This run uses the IHP SG13G2 PDK with a modified .lib file. The gates' delay, capacitance and power values were changed, so the results differ from those of the original IHP SG13G2. The other PDK files (.lef, .gds, wire RC) are unchanged.

**src/rtl/bcd_angle_stepper.sv**
```systemverilog
// rtl/bcd_angle_stepper.sv - serial BCD angle command to Gray-coded 45-degree sector stepper
module bcd_angle_stepper #(
   parameter bit SHORTEST = 1'b1
) (
   input  logic       clk,
   input  logic       rst,
   input  logic       digit_valid,
   input  logic [3:0] digit,
   output logic       digit_ready,
   input  logic       step_tick,
   output logic [2:0] one_hot,
   output logic [8:0] degrees,
   output logic       busy,
   output logic       done,
   output logic       err
);

   typedef enum logic [1:0] {
      S_IDLE,
      S_CHECK,
      S_MOVE
   } state_t;

   state_t     r_state, w_state_nxt;
   logic [2:0] r_idx, w_idx_nxt;
   logic [2:0] r_tgt, w_tgt_nxt;
   logic       r_inc, w_inc_nxt;
   logic [1:0] r_cnt, w_cnt_nxt;
   logic       r_bad, w_bad_nxt;
   logic [3:0] r_h, w_h_nxt;
   logic [3:0] r_t, w_t_nxt;
   logic [3:0] r_o, w_o_nxt;
   logic       w_done_nxt, w_err_nxt;
   logic [2:0] r_one_hot;
   logic [8:0] r_degrees;
   logic       r_done, r_err;

   logic [9:0] w_value;
   logic       w_hit;
   logic [2:0] w_value_tgt;
   logic [2:0] w_diff;
   logic       w_dir_inc;
   logic [2:0] w_idx_step;

   function automatic logic [2:0] f_gray(input logic [2:0] i_idx);
      return i_idx ^ (i_idx >> 1);
   endfunction

   function automatic logic [8:0] f_degrees(input logic [2:0] i_idx);
      return {6'd0, i_idx} * 9'd45;
   endfunction

   assign w_value = ({6'd0, r_h} * 10'd100) + ({6'd0, r_t} * 10'd10) + {6'd0, r_o};

   // A match against one of the eight sector angles covers both the range and the mod-45 test.
   always_comb begin
      w_hit       = 1'b0;
      w_value_tgt = 3'd0;
      for (int k = 0; k < 8; k++) begin
         if (w_value == 10'(45 * k)) begin
            w_hit       = 1'b1;
            w_value_tgt = 3'(k);
         end
      end
   end

   assign w_diff     = w_value_tgt - r_idx;
   assign w_dir_inc  = !SHORTEST || (w_diff <= 3'd4);
   assign w_idx_step = r_inc ? (r_idx + 3'd1) : (r_idx - 3'd1);

   always_comb begin
      w_state_nxt = r_state;
      w_idx_nxt   = r_idx;
      w_tgt_nxt   = r_tgt;
      w_inc_nxt   = r_inc;
      w_cnt_nxt   = r_cnt;
      w_bad_nxt   = r_bad;
      w_h_nxt     = r_h;
      w_t_nxt     = r_t;
      w_o_nxt     = r_o;
      w_done_nxt  = 1'b0;
      w_err_nxt   = 1'b0;
      case (r_state)
         S_IDLE: begin
            if (digit_valid) begin
               case (r_cnt)
                  2'd0:    w_h_nxt = digit;
                  2'd1:    w_t_nxt = digit;
                  default: w_o_nxt = digit;
               endcase
               if (digit > 4'd9) begin
                  w_bad_nxt = 1'b1;
               end
               if (r_cnt == 2'd2) begin
                  w_cnt_nxt   = 2'd0;
                  w_state_nxt = S_CHECK;
               end else begin
                  w_cnt_nxt = r_cnt + 2'd1;
               end
            end
         end
         S_CHECK: begin
            if (r_bad || !w_hit) begin
               w_err_nxt   = 1'b1;
               w_bad_nxt   = 1'b0;
               w_state_nxt = S_IDLE;
            end else if (w_value_tgt == r_idx) begin
               w_done_nxt  = 1'b1;
               w_state_nxt = S_IDLE;
            end else begin
               w_tgt_nxt   = w_value_tgt;
               w_inc_nxt   = w_dir_inc;
               w_state_nxt = S_MOVE;
            end
         end
         S_MOVE: begin
            if (step_tick) begin
               w_idx_nxt = w_idx_step;
               if (w_idx_step == r_tgt) begin
                  w_done_nxt  = 1'b1;
                  w_state_nxt = S_IDLE;
               end
            end
         end
         default: begin
            w_state_nxt = S_IDLE;
         end
      endcase
   end

   // Outputs are registered from the next index so code and degrees always change together.
   always_ff @(posedge clk) begin
      if (rst) begin
         r_state   <= S_IDLE;
         r_idx     <= 3'd0;
         r_tgt     <= 3'd0;
         r_inc     <= 1'b1;
         r_cnt     <= 2'd0;
         r_bad     <= 1'b0;
         r_h       <= 4'd0;
         r_t       <= 4'd0;
         r_o       <= 4'd0;
         r_one_hot <= 3'd0;
         r_degrees <= 9'd0;
         r_done    <= 1'b0;
         r_err     <= 1'b0;
      end else begin
         r_state   <= w_state_nxt;
         r_idx     <= w_idx_nxt;
         r_tgt     <= w_tgt_nxt;
         r_inc     <= w_inc_nxt;
         r_cnt     <= w_cnt_nxt;
         r_bad     <= w_bad_nxt;
         r_h       <= w_h_nxt;
         r_t       <= w_t_nxt;
         r_o       <= w_o_nxt;
         r_one_hot <= f_gray(w_idx_nxt);
         r_degrees <= f_degrees(w_idx_nxt);
         r_done    <= w_done_nxt;
         r_err     <= w_err_nxt;
      end
   end

   assign digit_ready = (r_state == S_IDLE);
   assign busy        = (r_state != S_IDLE);
   assign one_hot     = r_one_hot;
   assign degrees     = r_degrees;
   assign done        = r_done;
   assign err         = r_err;

endmodule

```
**config.mk**
```make
export PLATFORM = ihp-sg13g2
export DESIGN_NAME = bcd_angle_stepper
export DESIGN_NICKNAME = d
export VERILOG_FILES = /design/src/rtl/bcd_angle_stepper.sv
export SDC_FILE = /design/constraint.sdc
export NUM_CORES = 1
export LEC_CHECK = 0
export ABC_AREA = 0
export BUFFER_PORTS_ARGS = -buffer_cell sg13g2_buf_4
export CORE_ASPECT_RATIO = 0.6
export CORE_UTILIZATION = 68
export CTS_CLUSTER_SIZE = 8
export DETAILED_ROUTE_END_ITERATION = 16
export LIB_FILES = /design/modified/sg13g2_stdcell_typ_1p20V_25C.lib
export PLACE_DENSITY = 0.88
export SLEW_MARGIN = 40
export SYNTH_ARGS = -nofsm -noshare
export SYNTH_HDL_FRONTEND = slang
export SYNTH_SLANG_ARGS = --single-unit
```
**constraint.sdc**
```tcl
create_clock -name clk -period 3 [get_ports clk]
set_clock_uncertainty 0.2 [all_clocks]
set_input_delay 0.6 -clock clk [delete_from_list [all_inputs] [get_ports clk]]
set_output_delay 0.6 -clock clk [all_outputs]
set_load 0.005 [all_outputs]
```
**ihp-sg13g2_excerpts/config.mk**
```make
# Some lines of ihp-sg13g2/config.mk
# A value set with ?= is a default, which the design's own settings replace.
export DONT_USE_CELLS += \
sg13g2_lgcp_1 \
sg13g2_sighold \
sg13g2_slgcp_1 \
sg13g2_dfrbp_2
export IO_PLACER_V ?= Metal2
export IO_PLACER_H ?= Metal3
export CORE_MARGIN ?= 17.5
export PLACE_DENSITY ?= 0.65
export MIN_ROUTING_LAYER    ?= Metal2
export MAX_ROUTING_LAYER    ?= Metal5
```
**ihp-sg13g2_excerpts/tech.lef**
```lef
# Some lines of ihp-sg13g2/lef/sg13g2_tech.lef
LAYER Metal1
  TYPE ROUTING ;
  DIRECTION HORIZONTAL ;
  PITCH 0.42 ;
  WIDTH 0.16 ;
END Metal1
LAYER Metal2
  TYPE ROUTING ;
  DIRECTION VERTICAL ;
  PITCH 0.48 ;
  WIDTH 0.20 ;
END Metal2
LAYER Metal3
  TYPE ROUTING ;
  DIRECTION HORIZONTAL ;
  PITCH 0.42 ;
  WIDTH 0.20 ;
END Metal3
LAYER Metal4
  TYPE ROUTING ;
  DIRECTION VERTICAL ;
  PITCH 0.48 ;
  WIDTH 0.20 ;
END Metal4
LAYER Metal5
  TYPE ROUTING ;
  DIRECTION HORIZONTAL ;
  PITCH 0.42 ;
  WIDTH 0.20 ;
END Metal5
# Some lines of ihp-sg13g2/lef/sg13g2_stdcell.lef
SITE CoreSite
  CLASS CORE ;
  SIZE 0.48 BY 3.78 ;
END CoreSite
```
**ihp-sg13g2_excerpts/setRC.tcl**
```tcl
# Some lines of ihp-sg13g2/setRC.tcl
# kohm/um and pF/um, for estimates until the routed wires are extracted.
set_layer_rc -layer Metal2 -resistance 2.53519E-03 -capacitance 1.69121E-04
set_layer_rc -layer Metal3 -resistance 1.54329E-03 -capacitance 1.82832E-04
set_layer_rc -layer Metal4 -resistance 6.31424E-04 -capacitance 1.66454E-04
set_layer_rc -layer Metal5 -resistance 6.84051E-04 -capacitance 8.57431E-05
set_wire_rc -signal -resistance 2.07259E-03 -capacitance 1.73072E-04
set_wire_rc -clock -resistance 2.48603E-03 -capacitance 1.44812E-04
```
**ihp-sg13g2_excerpts/modified/cells.lib**
```liberty
/* modified .lib (not the original values) */
/* An excerpt, not the whole library; the values are the modified ones that the flow read. Cells:
   for some kinds of gate, the type with the most total area after synthesis of the first run. It
   also covers part of the worst setup path after layout of the first run. Some of that path's arcs
   have their delay table, with only the index points near the path's slews and loads. Where several
   tables fit an arc's edges, the slowest sets its delay; tables that set no delay on this path are
   left out. Further tables are examples, with their first few index points only. Everything else is
   left out. */
/* /design/modified/sg13g2_stdcell_typ_1p20V_25C.lib (modified) */
library (sg13g2_stdcell_typ_1p20V_25C) {
  delay_model : table_lookup;
  capacitive_load_unit (1,pf);
  leakage_power_unit : "1pW";
  time_unit : "1ns";
  voltage_unit : "1V";
  nom_voltage : 1.2;
  power_lut_template (POWER_7x7ds1) {
    variable_1 : input_transition_time;
    variable_2 : total_output_net_capacitance;
  }
  lu_table_template (TIMING_DELAY_7x7ds1) {
    variable_1 : input_net_transition;
    variable_2 : total_output_net_capacitance;
  }
  power_lut_template (passive_POWER_7x1ds1) {
    variable_1 : input_transition_time;
  }
  cell (sg13g2_a21oi_1) {
    area : 9.072;
    cell_leakage_power : 48.0803;
    pin (Y) {
      direction : "output";
      function : "!((A1*A2)+B1)";
    }
    pin (A1) {
      direction : "input";
      capacitance : 0.00334545;
      rise_capacitance : 0.00331437;
      fall_capacitance : 0.00337653;
    }
    pin (A2) {
      direction : "input";
      capacitance : 0.00338493;
      rise_capacitance : 0.00343636;
      fall_capacitance : 0.00333351;
    }
    pin (B1) {
      direction : "input";
      capacitance : 0.0031949;
      rise_capacitance : 0.00327317;
      fall_capacitance : 0.00311665;
    }
  }
  cell (sg13g2_a221oi_1) {
    area : 14.5152;
    pin (Y) {
      direction : "output";
      function : "!((A1*A2)+(B1*B2)+C1)";
      timing () {
        related_pin : "A1";
        timing_sense : negative_unate;
        timing_type : combinational;
        when : "(A2 * B1 * !B2 * !C1)";
        cell_rise (TIMING_DELAY_7x7ds1) {
          index_1 ("0.0966, 0.174");
          index_2 ("0.001, 0.0234, 0.039");
          values ( \
            "0.114866, 0.28713, 0.404356", \
            "0.131589, 0.30664, 0.424115" \
          );
        }
      }
    }
    pin (A1) {
      direction : "input";
      capacitance : 0.00329287;
      rise_capacitance : 0.00326479;
      fall_capacitance : 0.00332095;
    }
    pin (A2) {
      direction : "input";
      capacitance : 0.00333274;
      rise_capacitance : 0.00338634;
      fall_capacitance : 0.00327915;
    }
    pin (B1) {
      direction : "input";
      capacitance : 0.00324623;
      rise_capacitance : 0.00323699;
      fall_capacitance : 0.00325546;
    }
    pin (B2) {
      direction : "input";
      capacitance : 0.00335285;
      rise_capacitance : 0.00342463;
      fall_capacitance : 0.00328109;
    }
    pin (C1) {
      direction : "input";
      capacitance : 0.00317005;
      rise_capacitance : 0.00325604;
      fall_capacitance : 0.00308406;
    }
  }
  cell (sg13g2_and2_1) {
    area : 9.072;
    cell_leakage_power : 99.0792;
    pin (X) {
      direction : "output";
      function : "(A*B)";
      timing () {
        related_pin : "A";
        timing_sense : positive_unate;
        timing_type : combinational;
        cell_rise (TIMING_DELAY_7x7ds1) {
          index_1 ("0.0186, 0.0966");
          index_2 ("0.001, 0.0234");
          values ( \
            "0.0510491, 0.104013", \
            "0.0758351, 0.129549" \
          );
        }
      }
    }
    pin (A) {
      direction : "input";
      capacitance : 0.00203405;
      rise_capacitance : 0.0020355;
      fall_capacitance : 0.00203259;
    }
    pin (B) {
      direction : "input";
      capacitance : 0.0020289;
      rise_capacitance : 0.0020716;
      fall_capacitance : 0.00198619;
    }
  }
  cell (sg13g2_buf_1) {
    area : 7.2576;
    cell_leakage_power : 57.3648;
    pin (X) {
      direction : "output";
      function : "A";
      timing () {
        related_pin : "A";
        timing_sense : positive_unate;
        timing_type : combinational;
        cell_rise (TIMING_DELAY_7x7ds1) {
          index_1 ("0.0966, 0.174");
          index_2 ("0.001, 0.0234, 0.039, 0.0648");
          values ( \
            "0.054763, 0.0984905, 0.127298, 0.174695", \
            "0.0685001, 0.112714, 0.141466, 0.188944" \
          );
        }
      }
    }
    pin (A) {
      direction : "input";
      capacitance : 0.00217285;
      rise_capacitance : 0.00220102;
      fall_capacitance : 0.00214469;
    }
  }
  cell (sg13g2_dfrbpq_1) {
    area : 48.9888;
    cell_leakage_power : 255.258;
    pin (Q) {
      direction : "output";
      function : "IQ";
      timing () {
        related_pin : "CLK";
        timing_sense : non_unate;
        timing_type : rising_edge;
        cell_rise (TIMING_DELAY_7x7ds1) {
          index_1 ("0.0186, 0.0966");
          index_2 ("0.0234, 0.039");
          values ( \
            "0.1994, 0.238385", \
            "0.233732, 0.272821" \
          );
        }
      }
    }
    pin (CLK) {
      direction : "input";
      capacitance : 0.00227114;
      rise_capacitance : 0.00243487;
      fall_capacitance : 0.00208012;
      internal_power () {
        rise_power (passive_POWER_7x1ds1) {
          index_1 ("0.0186, 0.0966");
          values ( \
            "0.0086165, 0.00831519" \
          );
        }
      }
    }
    pin (D) {
      direction : "input";
      capacitance : 0.00116409;
      rise_capacitance : 0.00115581;
      fall_capacitance : 0.00117237;
    }
    pin (RESET_B) {
      direction : "input";
      capacitance : 0.00417106;
      rise_capacitance : 0.0041792;
      fall_capacitance : 0.00416427;
    }
    ff (IQ,IQN) {
      clear : "RESET_B'";
      clocked_on : "CLK";
      next_state : "D";
    }
  }
  cell (sg13g2_inv_1) {
    area : 5.4432;
    cell_leakage_power : 32.1316;
    pin (Y) {
      direction : "output";
      function : "!(A)";
      timing () {
        related_pin : "A";
        timing_sense : negative_unate;
        timing_type : combinational;
        cell_rise (TIMING_DELAY_7x7ds1) {
          index_1 ("0.0186, 0.0966, 0.174");
          index_2 ("0.001, 0.0234, 0.039");
          values ( \
            "0.010488, 0.0432974, 0.0653499", \
            "0.020315, 0.0649633, 0.0878944", \
            "0.0252242, 0.0821253, 0.107731" \
          );
        }
      }
    }
    pin (A) {
      direction : "input";
      capacitance : 0.00266673;
      rise_capacitance : 0.00271486;
      fall_capacitance : 0.00261861;
    }
  }
  cell (sg13g2_mux2_1) {
    area : 18.144;
    cell_leakage_power : 100.999;
    pin (X) {
      direction : "output";
      function : "(!S*A0)+(S*A1)";
      timing () {
        related_pin : "A0";
        timing_sense : positive_unate;
        timing_type : combinational;
        cell_rise (TIMING_DELAY_7x7ds1) {
          index_1 ("0.0186, 0.0966, 0.174");
          index_2 ("0.001, 0.0234, 0.039");
          values ( \
            "0.0614324, 0.116346, 0.150862", \
            "0.0890472, 0.144219, 0.178811", \
            "0.107839, 0.163705, 0.198408" \
          );
        }
      }
    }
    pin (A0) {
      direction : "input";
      capacitance : 0.00208541;
      rise_capacitance : 0.00211726;
      fall_capacitance : 0.00205356;
    }
    pin (A1) {
      direction : "input";
      capacitance : 0.00216346;
      rise_capacitance : 0.00219518;
      fall_capacitance : 0.00213174;
    }
    pin (S) {
      direction : "input";
      capacitance : 0.00378773;
      rise_capacitance : 0.00382244;
      fall_capacitance : 0.00375302;
    }
  }
  cell (sg13g2_nand2_1) {
    area : 7.2576;
    cell_leakage_power : 35.7481;
    pin (Y) {
      direction : "output";
      function : "!(A*B)";
    }
    pin (A) {
      direction : "input";
      capacitance : 0.00268391;
      rise_capacitance : 0.00272271;
      fall_capacitance : 0.00264512;
    }
    pin (B) {
      direction : "input";
      capacitance : 0.00276965;
      rise_capacitance : 0.00287931;
      fall_capacitance : 0.00265999;
    }
  }
  cell (sg13g2_nand2b_1) {
    area : 9.072;
    pin (Y) {
      direction : "output";
      function : "!(!A_N*B)";
      timing () {
        related_pin : "A_N";
        timing_sense : positive_unate;
        timing_type : combinational;
        cell_fall (TIMING_DELAY_7x7ds1) {
          index_1 ("0.0186, 0.0966");
          index_2 ("0.001, 0.0234, 0.039");
          values ( \
            "0.0557588, 0.141231, 0.198261", \
            "0.0844237, 0.170423, 0.227591" \
          );
        }
      }
    }
    pin (A_N) {
      direction : "input";
      capacitance : 0.00208523;
      rise_capacitance : 0.00211305;
      fall_capacitance : 0.0020574;
    }
    pin (B) {
      direction : "input";
      capacitance : 0.00281359;
      rise_capacitance : 0.00292365;
      fall_capacitance : 0.00270355;
    }
  }
  cell (sg13g2_nor2_1) {
    area : 7.2576;
    cell_leakage_power : 58.8757;
    pin (Y) {
      direction : "output";
      function : "!(A+B)";
      internal_power () {
        related_pin : "B";
        rise_power (POWER_7x7ds1) {
          index_1 ("0.0186, 0.0966");
          index_2 ("0.001, 0.0234");
          values ( \
            "0.00167468, 0.00198792", \
            "0.00161214, 0.00179802" \
          );
        }
      }
    }
    pin (A) {
      direction : "input";
      capacitance : 0.00307109;
      rise_capacitance : 0.0030423;
      fall_capacitance : 0.00309987;
    }
    pin (B) {
      direction : "input";
      capacitance : 0.00294825;
      rise_capacitance : 0.0030227;
      fall_capacitance : 0.00287379;
    }
  }
  cell (sg13g2_nor4_1) {
    area : 10.8864;
    pin (Y) {
      direction : "output";
      function : "!(A+B+C+D)";
      timing () {
        related_pin : "B";
        timing_sense : negative_unate;
        timing_type : combinational;
        cell_fall (TIMING_DELAY_7x7ds1) {
          index_1 ("0.0966, 0.174, 0.3294");
          index_2 ("0.001, 0.0234");
          values ( \
            "0.0427466, 0.0889243", \
            "0.0560307, 0.114052", \
            "0.0742444, 0.152466" \
          );
        }
      }
    }
    pin (A) {
      direction : "input";
      capacitance : 0.00301662;
      rise_capacitance : 0.00298192;
      fall_capacitance : 0.0030513;
    }
    pin (B) {
      direction : "input";
      capacitance : 0.00303303;
      rise_capacitance : 0.00302381;
      fall_capacitance : 0.00304224;
    }
    pin (C) {
      direction : "input";
      capacitance : 0.00300205;
      rise_capacitance : 0.00301603;
      fall_capacitance : 0.00298806;
    }
    pin (D) {
      direction : "input";
      capacitance : 0.00286092;
      rise_capacitance : 0.0029537;
      fall_capacitance : 0.00276814;
    }
  }
  cell (sg13g2_o21ai_1) {
    area : 9.072;
    cell_leakage_power : 88.648;
    pin (Y) {
      direction : "output";
      function : "!((A1+A2)*B1)";
      timing () {
        related_pin : "A2";
        timing_sense : negative_unate;
        timing_type : combinational;
        cell_rise (TIMING_DELAY_7x7ds1) {
          index_1 ("0.0186, 0.0966");
          index_2 ("0.039, 0.0648, 0.108");
          values ( \
            "0.187767, 0.290643, 0.462407", \
            "0.208635, 0.311579, 0.48374" \
          );
        }
      }
    }
    pin (A1) {
      direction : "input";
      capacitance : 0.00242752;
      rise_capacitance : 0.00249421;
      fall_capacitance : 0.00236082;
    }
    pin (A2) {
      direction : "input";
      capacitance : 0.00240523;
      rise_capacitance : 0.00253983;
      fall_capacitance : 0.00227064;
    }
    pin (B1) {
      direction : "input";
      capacitance : 0.00231093;
      rise_capacitance : 0.00237573;
      fall_capacitance : 0.00224614;
    }
  }
  cell (sg13g2_or3_1) {
    area : 12.7008;
    pin (X) {
      direction : "output";
      function : "(A+B+C)";
      timing () {
        related_pin : "B";
        timing_sense : positive_unate;
        timing_type : combinational;
        cell_rise (TIMING_DELAY_7x7ds1) {
          index_1 ("0.0186, 0.0966");
          index_2 ("0.001, 0.0234");
          values ( \
            "0.0532686, 0.110642", \
            "0.0867267, 0.144636" \
          );
        }
      }
    }
    pin (A) {
      direction : "input";
      capacitance : 0.00243858;
      rise_capacitance : 0.00244852;
      fall_capacitance : 0.00242864;
    }
    pin (B) {
      direction : "input";
      capacitance : 0.00237597;
      rise_capacitance : 0.00241052;
      fall_capacitance : 0.00234143;
    }
    pin (C) {
      direction : "input";
      capacitance : 0.0022589;
      rise_capacitance : 0.00234943;
      fall_capacitance : 0.00216837;
    }
  }
  cell (sg13g2_or4_1) {
    area : 14.5152;
    cell_leakage_power : 59.5723;
    pin (X) {
      direction : "output";
      function : "(A+B+C+D)";
    }
    pin (A) {
      direction : "input";
      capacitance : 0.00243258;
      rise_capacitance : 0.00244496;
      fall_capacitance : 0.0024202;
    }
    pin (B) {
      direction : "input";
      capacitance : 0.00234732;
      rise_capacitance : 0.00238032;
      fall_capacitance : 0.00231434;
    }
    pin (C) {
      direction : "input";
      capacitance : 0.00231653;
      rise_capacitance : 0.00236445;
      fall_capacitance : 0.00226861;
    }
    pin (D) {
      direction : "input";
      capacitance : 0.00223935;
      rise_capacitance : 0.00233738;
      fall_capacitance : 0.00214133;
    }
  }
  cell (sg13g2_tiehi) {
    area : 7.2576;
    cell_leakage_power : 27.8717;
    pin (L_HI) {
      direction : "output";
      function : "1";
    }
  }
  cell (sg13g2_xnor2_1) {
    area : 14.5152;
    cell_leakage_power : 107.122;
    pin (Y) {
      direction : "output";
      function : "!(A^B)";
      timing () {
        related_pin : "B";
        timing_sense : non_unate;
        timing_type : combinational;
        cell_rise (TIMING_DELAY_7x7ds1) {
          index_1 ("0.3294, 0.6408");
          index_2 ("0.001, 0.0234");
          values ( \
            "0.0574319, 0.152144", \
            "0.0734182, 0.197209" \
          );
        }
      }
      internal_power () {
        related_pin : "B";
        rise_power (POWER_7x7ds1) {
          index_1 ("0.0186, 0.0966, 0.174");
          index_2 ("0.001, 0.0234, 0.039");
          values ( \
            "0.00548872, 0.0054659, 0.00534138", \
            "0.00525605, 0.00536483, 0.0053384", \
            "0.0052599, 0.00537445, 0.00533651" \
          );
        }
      }
    }
    pin (A) {
      direction : "input";
      capacitance : 0.0047223;
      rise_capacitance : 0.00475018;
      fall_capacitance : 0.00469442;
    }
    pin (B) {
      direction : "input";
      capacitance : 0.00427418;
      rise_capacitance : 0.00429207;
      fall_capacitance : 0.00425629;
    }
  }
}
```
# results with the modified .lib
Yosys cells after proc, flatten, opt, wreduce, memory -nomap -nowiden
Cells that the tools add are included.

Bitwise gates (word level): 5. $mul: 3. Muxes and demuxes: 36. Magnitude comparators: 2. Add/subtract/negate cells: 6. Equal/unequal tests: 19. Reductions and logical operators: 16.

Operator list (count): 10-bit by 8-bit == test with 1-bit output (second input constant) (3); 3-bit two-way mux (9); 10-bit by 9-bit == test with 1-bit output (second input constant) (2); 1-bit two-way mux (17); 2-bit two-way mux (7); 3-bit AND reduction (4); 10-bit by 4-bit adder with 10-bit output (1); 10-bit by 8-bit adder with 10-bit output (1); 10-bit by 6-bit == test with 1-bit output (second input constant) (1); 10-bit by 7-bit == test with 1-bit output (second input constant) (1); 10-bit logical NOT (1); 3-bit by 6-bit multiplier with 9-bit output (second input constant) (1); 4-bit by 5-bit multiplier with 8-bit output (second input constant) (1); 2-bit != test (second input constant) (4); 4-bit AND reduction (2); 4-bit by 3-bit multiplier with 7-bit output (second input constant) (1); 3-bit == test (2); 2-bit case mux with 3 select lines (1); 2-bit by 1-bit == test with 1-bit output (second input constant) (2); 2-bit == test (second input constant) (2); 4-bit > comparator (second input constant) (1); 2-bit logical NOT (2); 2-bit by 1-bit != test with 1-bit output (second input constant) (2); 1-bit inverter (4); other kinds (12) (15).

Input port bits: 8. Bits in registers: 38. Logic and storage cells: 100. Output and inout port bits: 16.

Depth between registers and ports, before layout
Gate-level depths: netlist of the first run.

Depth after elaboration: 16. Mapped depth: 19. Mapped depth without buffers: 13.

Least setup slack after synthesis of the first run
Ideal clock, no wire load.

Kind: flip-flop to flip-flop. From: register r_t[0]. To: register r_tgt[0]. Data required time: 2.690 ns. Path slack: 1.069 ns. Cell stages (with the launch flop): 16. Arrival: 1.621 ns. Period minus slack after synthesis: 1.931 ns. Buffers on the path: 2. Setup time: 0.110 ns. Cell sequence: dfrbpq_1 buf_16 a221oi_1 a221oi_1 a221oi_1 a21oi_2 a21o_1 a221oi_1 or4_1 a21oi_2 a21o_2 xnor2_1 or3_1 buf_4 nand3b_1 a21oi_1.

Cells in the longest elaborated chain, start to end: 16. Elaborated cells between the ends (all ways): 32. Those cells by class: add/sub (2); mul (1); eq/ne (8); mux (15); bitwise (2); reduce/logical (4).

RTL lines: start: declaration (RTL line 31) `logic [3:0] r_t, w_t_nxt;`; start signal: assignment (RTL line 155) `r_t <= w_t_nxt;`; 4-bit by 3-bit multiplier with 7-bit output * (RTL line 53) `assign w_value = ({6'd0, r_h} * 10'd100) + ({6'd0, r_t} * 10'd10) + {6'd0, r_o};`; 10-bit by 8-bit adder with 10-bit output * (RTL line 53); 10-bit by 4-bit adder with 10-bit output * (RTL line 53); 10-bit logical NOT (RTL line 60) `if (w_value == 10'(45 * k)) begin`; 1-bit two-way mux (8 in a row) (RTL line 60); 1-bit logical NOT (RTL line 103) `if (r_bad || !w_hit) begin`; 1-bit logical OR (RTL line 103); 1-bit inverter (no source line); 3-bit AND reduction (no source line); end signal: assignment (RTL line 150) `r_tgt <= w_tgt_nxt;`; end: declaration (RTL line 26) `logic [2:0] r_tgt, w_tgt_nxt;`.

Every way passes the cells marked *; elsewhere a longest branch is shown, timed or not. A chain may end at the register's enable or synchronous reset.

Worst setup path in the final report of the first run
From: register r_t[0]. To: register r_tgt[1].

The elaborated chain is that of the path after synthesis.

Use of the excerpt's cells after synthesis of the first run
Cells by type: dfrbpq_1 (count 35, total area 1714.6 sq um); nor2_1 (count 65, total area 471.7 sq um); xnor2_1 (count 25, total area 362.9 sq um); a21oi_1 (count 38, total area 344.7 sq um); o21ai_1 (count 37, total area 335.7 sq um); buf_1 (count 45, total area 326.6 sq um); mux2_1 (count 17, total area 308.4 sq um); nand2_1 (count 41, total area 297.6 sq um); a221oi_1 (count 16, total area 232.2 sq um); and2_1 (count 18, total area 163.3 sq um); nand2b_1 (count 14, total area 127.0 sq um); nor4_1 (count 9, total area 98.0 sq um); inv_1 (count 16, total area 87.1 sq um); or4_1 (count 6, total area 87.1 sq um); or3_1 (count 4, total area 50.8 sq um); tiehi (count 1, total area 7.3 sq um); types not in the excerpt (19) (count 141, total area 1586.9 sq um); total (count 528, total area 6601.9 sq um).

Cell delays on the worst setup path of the routed design of the first run
Extracted parasitics: loads include the wires, and delays are computed at the effective capacitance, not at the whole load.

Kind: flip-flop to flip-flop. Launch clock arrival: 0.1366 ns.

Arcs: dfrbpq_1 (timing arc CLK -> Q, transitions rise -> rise, input wire delay 0.0000 ns, slew at the input 0.0262 ns, load 0.0254 pF, arc delay 0.2075 ns); buf_1 (timing arc A -> X, transitions rise -> rise, input wire delay 0.0002 ns, slew at the input 0.0979 ns, load 0.0249 pF, arc delay 0.1014 ns); nand2_2 (timing arc B -> Y, transitions rise -> fall, input wire delay 0.0002 ns, slew at the input 0.0711 ns, load 0.0179 pF, arc delay 0.0797 ns); a221oi_1 (timing arc B2 -> Y, transitions fall -> rise, input wire delay 0.0001 ns, slew at the input 0.0719 ns, load 0.0140 pF, arc delay 0.2072 ns); a21oi_1 (timing arc A2 -> Y, transitions rise -> fall, input wire delay 0.0002 ns, slew at the input 0.1991 ns, load 0.0120 pF, arc delay 0.1318 ns); o21ai_1 (timing arc A2 -> Y, transitions fall -> rise, input wire delay 0.0001 ns, slew at the input 0.0892 ns, load 0.0414 pF, arc delay 0.2160 ns); nand2_1 (timing arc A -> Y, transitions rise -> fall, input wire delay 0.0008 ns, slew at the input 0.2479 ns, load 0.0116 pF, arc delay 0.1309 ns); a221oi_1 (timing arc A1 -> Y, transitions fall -> rise, input wire delay 0.0002 ns, slew at the input 0.1021 ns, load 0.0154 pF, arc delay 0.2271 ns); nor4_1 (timing arc B -> Y, transitions rise -> fall, input wire delay 0.0001 ns, slew at the input 0.2125 ns, load 0.0095 pF, arc delay 0.0843 ns); nand2b_1 (timing arc A_N -> Y, transitions fall -> fall, input wire delay 0.0002 ns, slew at the input 0.0548 ns, load 0.0044 pF, arc delay 0.0819 ns); a221oi_1 (timing arc B1 -> Y, transitions fall -> rise, input wire delay 0.0000 ns, slew at the input 0.0387 ns, load 0.0292 pF, arc delay 0.3011 ns); xnor2_1 (timing arc B -> Y, transitions rise -> rise, input wire delay 0.0004 ns, slew at the input 0.3524 ns, load 0.0111 pF, arc delay 0.1022 ns); or3_1 (timing arc B -> X, transitions rise -> rise, input wire delay 0.0002 ns, slew at the input 0.0817 ns, load 0.0205 pF, arc delay 0.1304 ns); nand3b_1 (timing arc B -> Y, transitions rise -> fall, input wire delay 0.0003 ns, slew at the input 0.0789 ns, load 0.0057 pF, arc delay 0.0936 ns); a21oi_1 (timing arc A2 -> Y, transitions fall -> rise, input wire delay 0.0001 ns, slew at the input 0.0706 ns, load 0.0024 pF, arc delay 0.0700 ns).

Arrival: 2.3047 ns. Data required time: 2.8283 ns. Path slack: 0.5236 ns.

# results with the modified .lib
==> flow_summary.ini, run 1 <==
[power]
pwr-share-comb_pct = 21.7
switching_power_mw = 0.258
clkPwrFrac_pct = 25.9
ir_drop_mv = 2.99
power_density_nw_per_um2 = 136
pwr-share-seq_pct = 52.4
power_mw = 0.974
p_leak_nw = 78.0
internal_power_mw = 0.716
swShare_pct = 26.5

[global_routing]
grt_pass1_wl_um = 22600
antenna_found_initial = 0
grt_usage_pct = 10.5
overflow = 0
grt_max_degree = 9
first_global_vias = 3875

[drt]
vias_per_cell = 6.72
firstDrtPassIters = 5
drc = 0
drt_wl_total_um = 13700
wl_per_cell_um = 23.6
first_iter_violations = 421
ant_nets = 0
vias = 3911

[cts]
cts_tree = done
htreeDepth = 3
insertion_delay_ns = 0.14
cts_made_buffers = 9
hold_buffers = 0
clk_path_buf_depth = 2
root_buffer = buf_4
clkSinkCount = 35
cts_resized = 0
cts_setup_buffers = 0
cts.clk_slew.worst_paths_ns = 0.03

[setup_path]
cp-start-kind = flip-flop
crit_buf_inv = 1
cp.depth = 14
cp-end-kind = flip-flop
crit_chain = buf_1 -> nand2_2 -> a221oi_1 -> a21oi_1 -> o21ai_1 -> nand2_1 -> a221oi_1 -> nor4_1 -> nand2b_1 -> a221oi_1 -> xnor2_1 -> or3_1 -> nand3b_1 -> a21oi_1
cp_data_required_time_ns = 2.83
cp.arrival_ns = 2.30
crit_fanout = 8
ff2ff_path_depth = 14
cp_slowest_stage_delay_ns = 0.30
cp_top_family = compound AO/OA/AOI/OAI gates
worstSetupPathType = reg -> reg
crit_slowest_cell = a221oi_1
crit_top_cell = a221oi_1

[yosys]
yosys.area.top_type_share_pct = 26.0
synth-simple-area-share_pct = 33.9
synthFlopType = dfrbpq_1
synth.distinct_cells = 35
synth_area_um2 = 6600
synthTopCellsByCount = nor2_1, buf_1, nand2_1, a21oi_1, o21ai_1
syn_avg_cell_area_um2 = 12.5
ys_warn_count = 1
ys_seq_elements = 35
synth_compound_area_share_pct = 19.6
ys_top_cells_by_area = dfrbpq_1, nor2_1, xnor2_1
synth.area.mux_share_pct = 4.67
synthCells = 528
synth_top_area_cell = dfrbpq_1
synth_most_common_cell = nor2_1
synth-xor-area-share_pct = 7.48
yosysSeqAreaShare_pct = 26.0
synth_comb_area_leader = simple AND/OR/NAND/NOR gates

[sta]
tns_ns = 0
holdWs_ns = 0.0613
finalCritPeriodShare_pct = 82.5
setup_viol = 0
slew_headroom_pct = 84.9
hold_viol_final = 0
rsz0062_at_grt = false
min_period_ns = 2.48
drv_slew = 0
fin_ws_ns = 0.524
fmax_mhz = 404
drv_fanout = 0
worst_pin_slew_ns = 0.378

[floorplan]
io_pins = 24
die-area_um2 = 18100
die_h_um = 111
num_tap_cells = 0
start_util_pct = 72.5
core_um2 = 9100
die_width_um = 162
num_rows = 19

[place]
hpwlAfterDp_um = 10900
gp_congestion = 0.519
port_buffers = 23
place_ws_ns = 0.605

[finish]
antenna_cells = 0
area_growth_syn_to_layout_pct = 8.41
layout-drive-gt1-share_pct = 7.90
layout.nets = 587
fillers = 441

[flow_run]
maxCapViolCount = 0

[hold_path]
hold_path_class = reg -> reg
whs_path_depth = 1

[outcome]
status = complete, no violations
-- final timing paths --
kind,startpoint,end,slack (ns)
worst max-delay path,r_t[0],r_tgt[1],0.52
worst min-delay path,r_cnt[0],r_state[0],0.06
worst max register to register,r_t[0],r_tgt[1],0.52
worst min register to register,r_cnt[0],r_state[0],0.06
-- cells by family (layout without fill, tap and decap cells) --
logic type / Yosys count / in the layout
AOI/OAI and AO/OA: 123 / 123
buffers and inverters: 69 / 89
and+or+nand+nor: 249 / 249
muxes: 17 / 17
DFF: 35 / 35
xor gates and xnor gates: 34 / 34
other: 1 / 35
-- flip-flops by register name (all words and copies together) (netlist names) --
signal / cells
r_cnt: 2
r_t: 4
r_o: 4
r_inc: 1
r_h: 4
r_idx: 3
r_state: 2
degrees: 7
err: 1
one_hot: 2
r_bad: 1
done: 1
r_tgt: 3
-- routing by layer --
metal | wire length [um] | share of wire (%) | vias up | global-route usage, %
Metal1 | - | - | 1937 | -
Metal2 | 5970 | 44 | 1780 | 22.6
Metal3 | 7040 | 51 | 186 | 19.6
Metal4 | 671 | 4.9 | 8 | 0.0255
Metal5 | 32 | 0.23 | - | 0
-- cells in the final DEF, fill, tap and decap left out, types with 19 or more instances in the layout --
master    Yosys  final
a21oi_1      38     38
a22oi_1      19     19
buf_1        45     36
buf_4         5     32
dfrbpq_1     35     35
nand2_1      41     41
nor2_1       65     65
nor3_1       26     26
o21ai_1      37     37
tiehi         1     35
xnor2_1      25     25
-- final cells by class --
class | instances | area (um^2) | area share, %
clock buffer | 14 | 176 | 2.46
inverter | 16 | 87.1 | 1.22
multi-input combinational | 423 | 4330 | 60.5
sequential | 35 | 1710 | 24.0
tie | 35 | 254 | 3.55
timing repair buffer | 59 | 595 | 8.31
-- power groups by stage --
stage | clock network, mW | registers [mW] | logic (mW)
floorplan | 0 | 0.508 | 0.164
global placement | 0 | 0.513 | 0.192
detailed placement | 0 | 0.513 | 0.202
CTS | 0.257 | 0.510 | 0.203
global route | 0.277 | 0.510 | 0.234
finish | 0.252 | 0.510 | 0.212
-- through the flow --
step / cell area (um^2) / util [%] / cells
final: 7160 / 78.6 / 582
after global routing: 7160 / 78.6 / 582
after CTS: 7160 / 78.6 / 582
after detailed placement: 6980 / 76.7 / 568
after global placement: 6980 / 76.7 / 568
after floorplan: 6850 / - / 562
Note: power is estimated with default switching activity, not from simulation.
==> run 2: changes to the inputs <==
ABC_AREA = 1   (was 0)
CORE_UTILIZATION = 60   (was 68)
PLACE_DENSITY = 0.82   (was 0.88)
clock period = 2.4 ns   (was 3 ns; I/O delays follow)
# results with the modified .lib
==> run 2 against run 1 <==
  * Sequential cell count did not move
  * Clock power rose by 21%
  * First-iteration DRC count fell by 64%
  * Count of clock-buffer cells in the layout did not move
  * Sequential power rose by 26%
  * Synthesized cell count fell by 38%
  * Largest cell class unchanged
==> flow_summary.ini, run 2 <==
[outcome]
status = complete, no violations

[cts]
htreeDepth = 3
insertion_delay_ns = 0.14
cts_tree = done
root_buffer = buf_4
cts_made_buffers = 9
clkSinkCount = 35
cts_resized = 0
cts.clk_slew.worst_paths_ns = 0.03
hold_buffers = 0
clk_path_buf_depth = 2
cts_setup_buffers = 0

[sta]
slew_headroom_pct = 88.3
rsz0062_at_grt = false
drv_slew = 0
min_period_ns = 1.93
fmax_mhz = 519
worst_pin_slew_ns = 0.292
finalCritPeriodShare_pct = 80.3
drv_fanout = 0
setup_viol = 0
tns_ns = 0
hold_viol_final = 0

[yosys]
synthFlopType = dfrbpq_1
synthTopCellsByCount = inv_1, nor2_1, o21ai_1, dfrbpq_1, xnor2_1
ys_seq_elements = 35
syn_avg_cell_area_um2 = 13.1
synth_top_area_cell = dfrbpq_1
yosys.area.top_type_share_pct = 40.4
synthCells = 325
yosysSeqAreaShare_pct = 40.4
synth.distinct_cells = 24
synth_area_um2 = 4250
ys_top_cells_by_area = dfrbpq_1, xnor2_1, o21ai_1
ys_warn_count = 1
synth_most_common_cell = inv_1

[place]
gp_congestion = 0.476
port_buffers = 23
hpwlAfterDp_um = 6120

[setup_path]
crit_top_cell = o21ai_1
crit_fanout = 8
cp_slowest_stage_delay_ns = 0.25
worstSetupPathType = reg -> reg
crit_slowest_cell = dfrbpq_1
cp-end-kind = flip-flop
cp_data_required_time_ns = 2.24
cp.arrival_ns = 1.76
cp-start-kind = flip-flop

[finish]
area_growth_syn_to_layout_pct = 18.1
antenna_cells = 0
layout_common_cells = inv_1, nor2_1, o21ai_1
layout-drive-gt1-share_pct = 12.3
final_common_cell = inv_1
layout.nets = 403
largest_reg_flops = 7

[power]
switching_power_mw = 0.256
power_density_nw_per_um2 = 223
power_mw = 1.12
clkPwrFrac_pct = 27.2
p_leak_nw = 58.9
pwr-share-comb_pct = 15.3
swShare_pct = 22.9
ir_drop_mv = 2.87
pwr-share-seq_pct = 57.5
internal_power_mw = 0.863

[drt]
wl_per_cell_um = 18.6
drt-metal2-wl_um = 3470
wl_metal4_um = 156
ant_nets = 0
first_iter_violations = 151
vias_per_cell = 5.41
vias = 2153
drt_wl_total_um = 7400
firstDrtPassIters = 4
dr_wl_metal3_um = 3780
drc = 0

[floorplan]
io_pins = 24
start_util_pct = 65.0
num_tap_cells = 0
die_h_um = 100
core_um2 = 6530
die-area_um2 = 14400
die_width_um = 144
num_rows = 16

[global_routing]
grt_usage_pct = 7.79
overflow = 0
grt_pass1_wl_um = 12400
grt_max_degree = 9
first_global_vias = 2219
antenna_found_initial = 0

[flow_run]
maxCapViolCount = 0

[hold_path]
hold_path_class = reg -> reg
-- run 2: cell count changes after synthesis, sizes merged, moves of 11 or more --
cell	change
a22oi	-18
nand3	-11
inv	+41
nor2	-12
nand2b	-13
and2	-18
buf	-50
a21oi	-19
a221oi	-16
nor3	-13
mux2	-17
-- run 2: power by group through the flow --
stage               clock, mW  combinational, mW  sequential, mW
finish                  0.305              0.171           0.643
global route            0.334              0.194           0.645
CTS                     0.310              0.168           0.643
detailed placement          0              0.167           0.647
global placement            0              0.161           0.647
floorplan                   0              0.128           0.643
-- run 2: kinds of logic after synthesis --
kind of cell              share of synthesized area [%]
xor gates and xnor gates                           12.6
AOI/OAI and AO/OA                                  15.1
and+or+nand+nor                                    23.8
DFF                                                40.4
buffers and inverters                              7.86
other                                             0.171
-- run 2: routing by layer --
metal / vias to the layer above / GRT usage (%) / part of all wire [%]
Metal2: 961 / 16.9 / 47
Metal4: 0 / 0 / 2.1
Metal5: - / 0 / 0
Metal3: 30 / 14.5 / 51
Metal1: 1162 / - / -
-- run 2: final cells by class --
type | instances | area, um^2
Clock buffer | 14 | 176
Fill cell | 330 | 1520
Inverter | 57 | 310
Multi-Input combinational cell | 229 | 2190
Sequential cell | 35 | 1710
Tie cell | 35 | 254
Timing Repair Buffer | 28 | 370
-- run 2: worst max-delay path, delay by kind of cell (launching register included) --
family	cells	cell delay, ns
AO/OA/AOI/OAI	9	0.69
XOR/XNOR	4	0.25
buffers and inverters	7	0.15
flip-flops	1	0.25
AND/OR/NAND/NOR	5	0.28
-- run 2: through the flow --
step	area, um^2	std cells	utilization [%]	setup WS (ns)	hold WS, ns
final	5020	398	76.8	0.473	0.0573
after global routing	5020	398	76.8	0.285	0.0674
after CTS	5020	398	76.8	0.505	0.0563
after detailed placement	4840	384	74.1	0.514	0.0494
after global placement	4840	384	74.1	0.639	0.0501
after floorplan	4490	359	-	0.797	0.0388
-- run 2: path summary, 6_finish.rpt --
check,startpoint,to,slack [ns],depth (start not counted)
setup / recovery,r_h[0],r_tgt[0],0.47,25
hold / removal,r_bad,r_bad,0.06,4
setup reg to reg,r_h[0],r_tgt[0],0.47,25
hold reg to reg,r_bad,r_bad,0.06,4
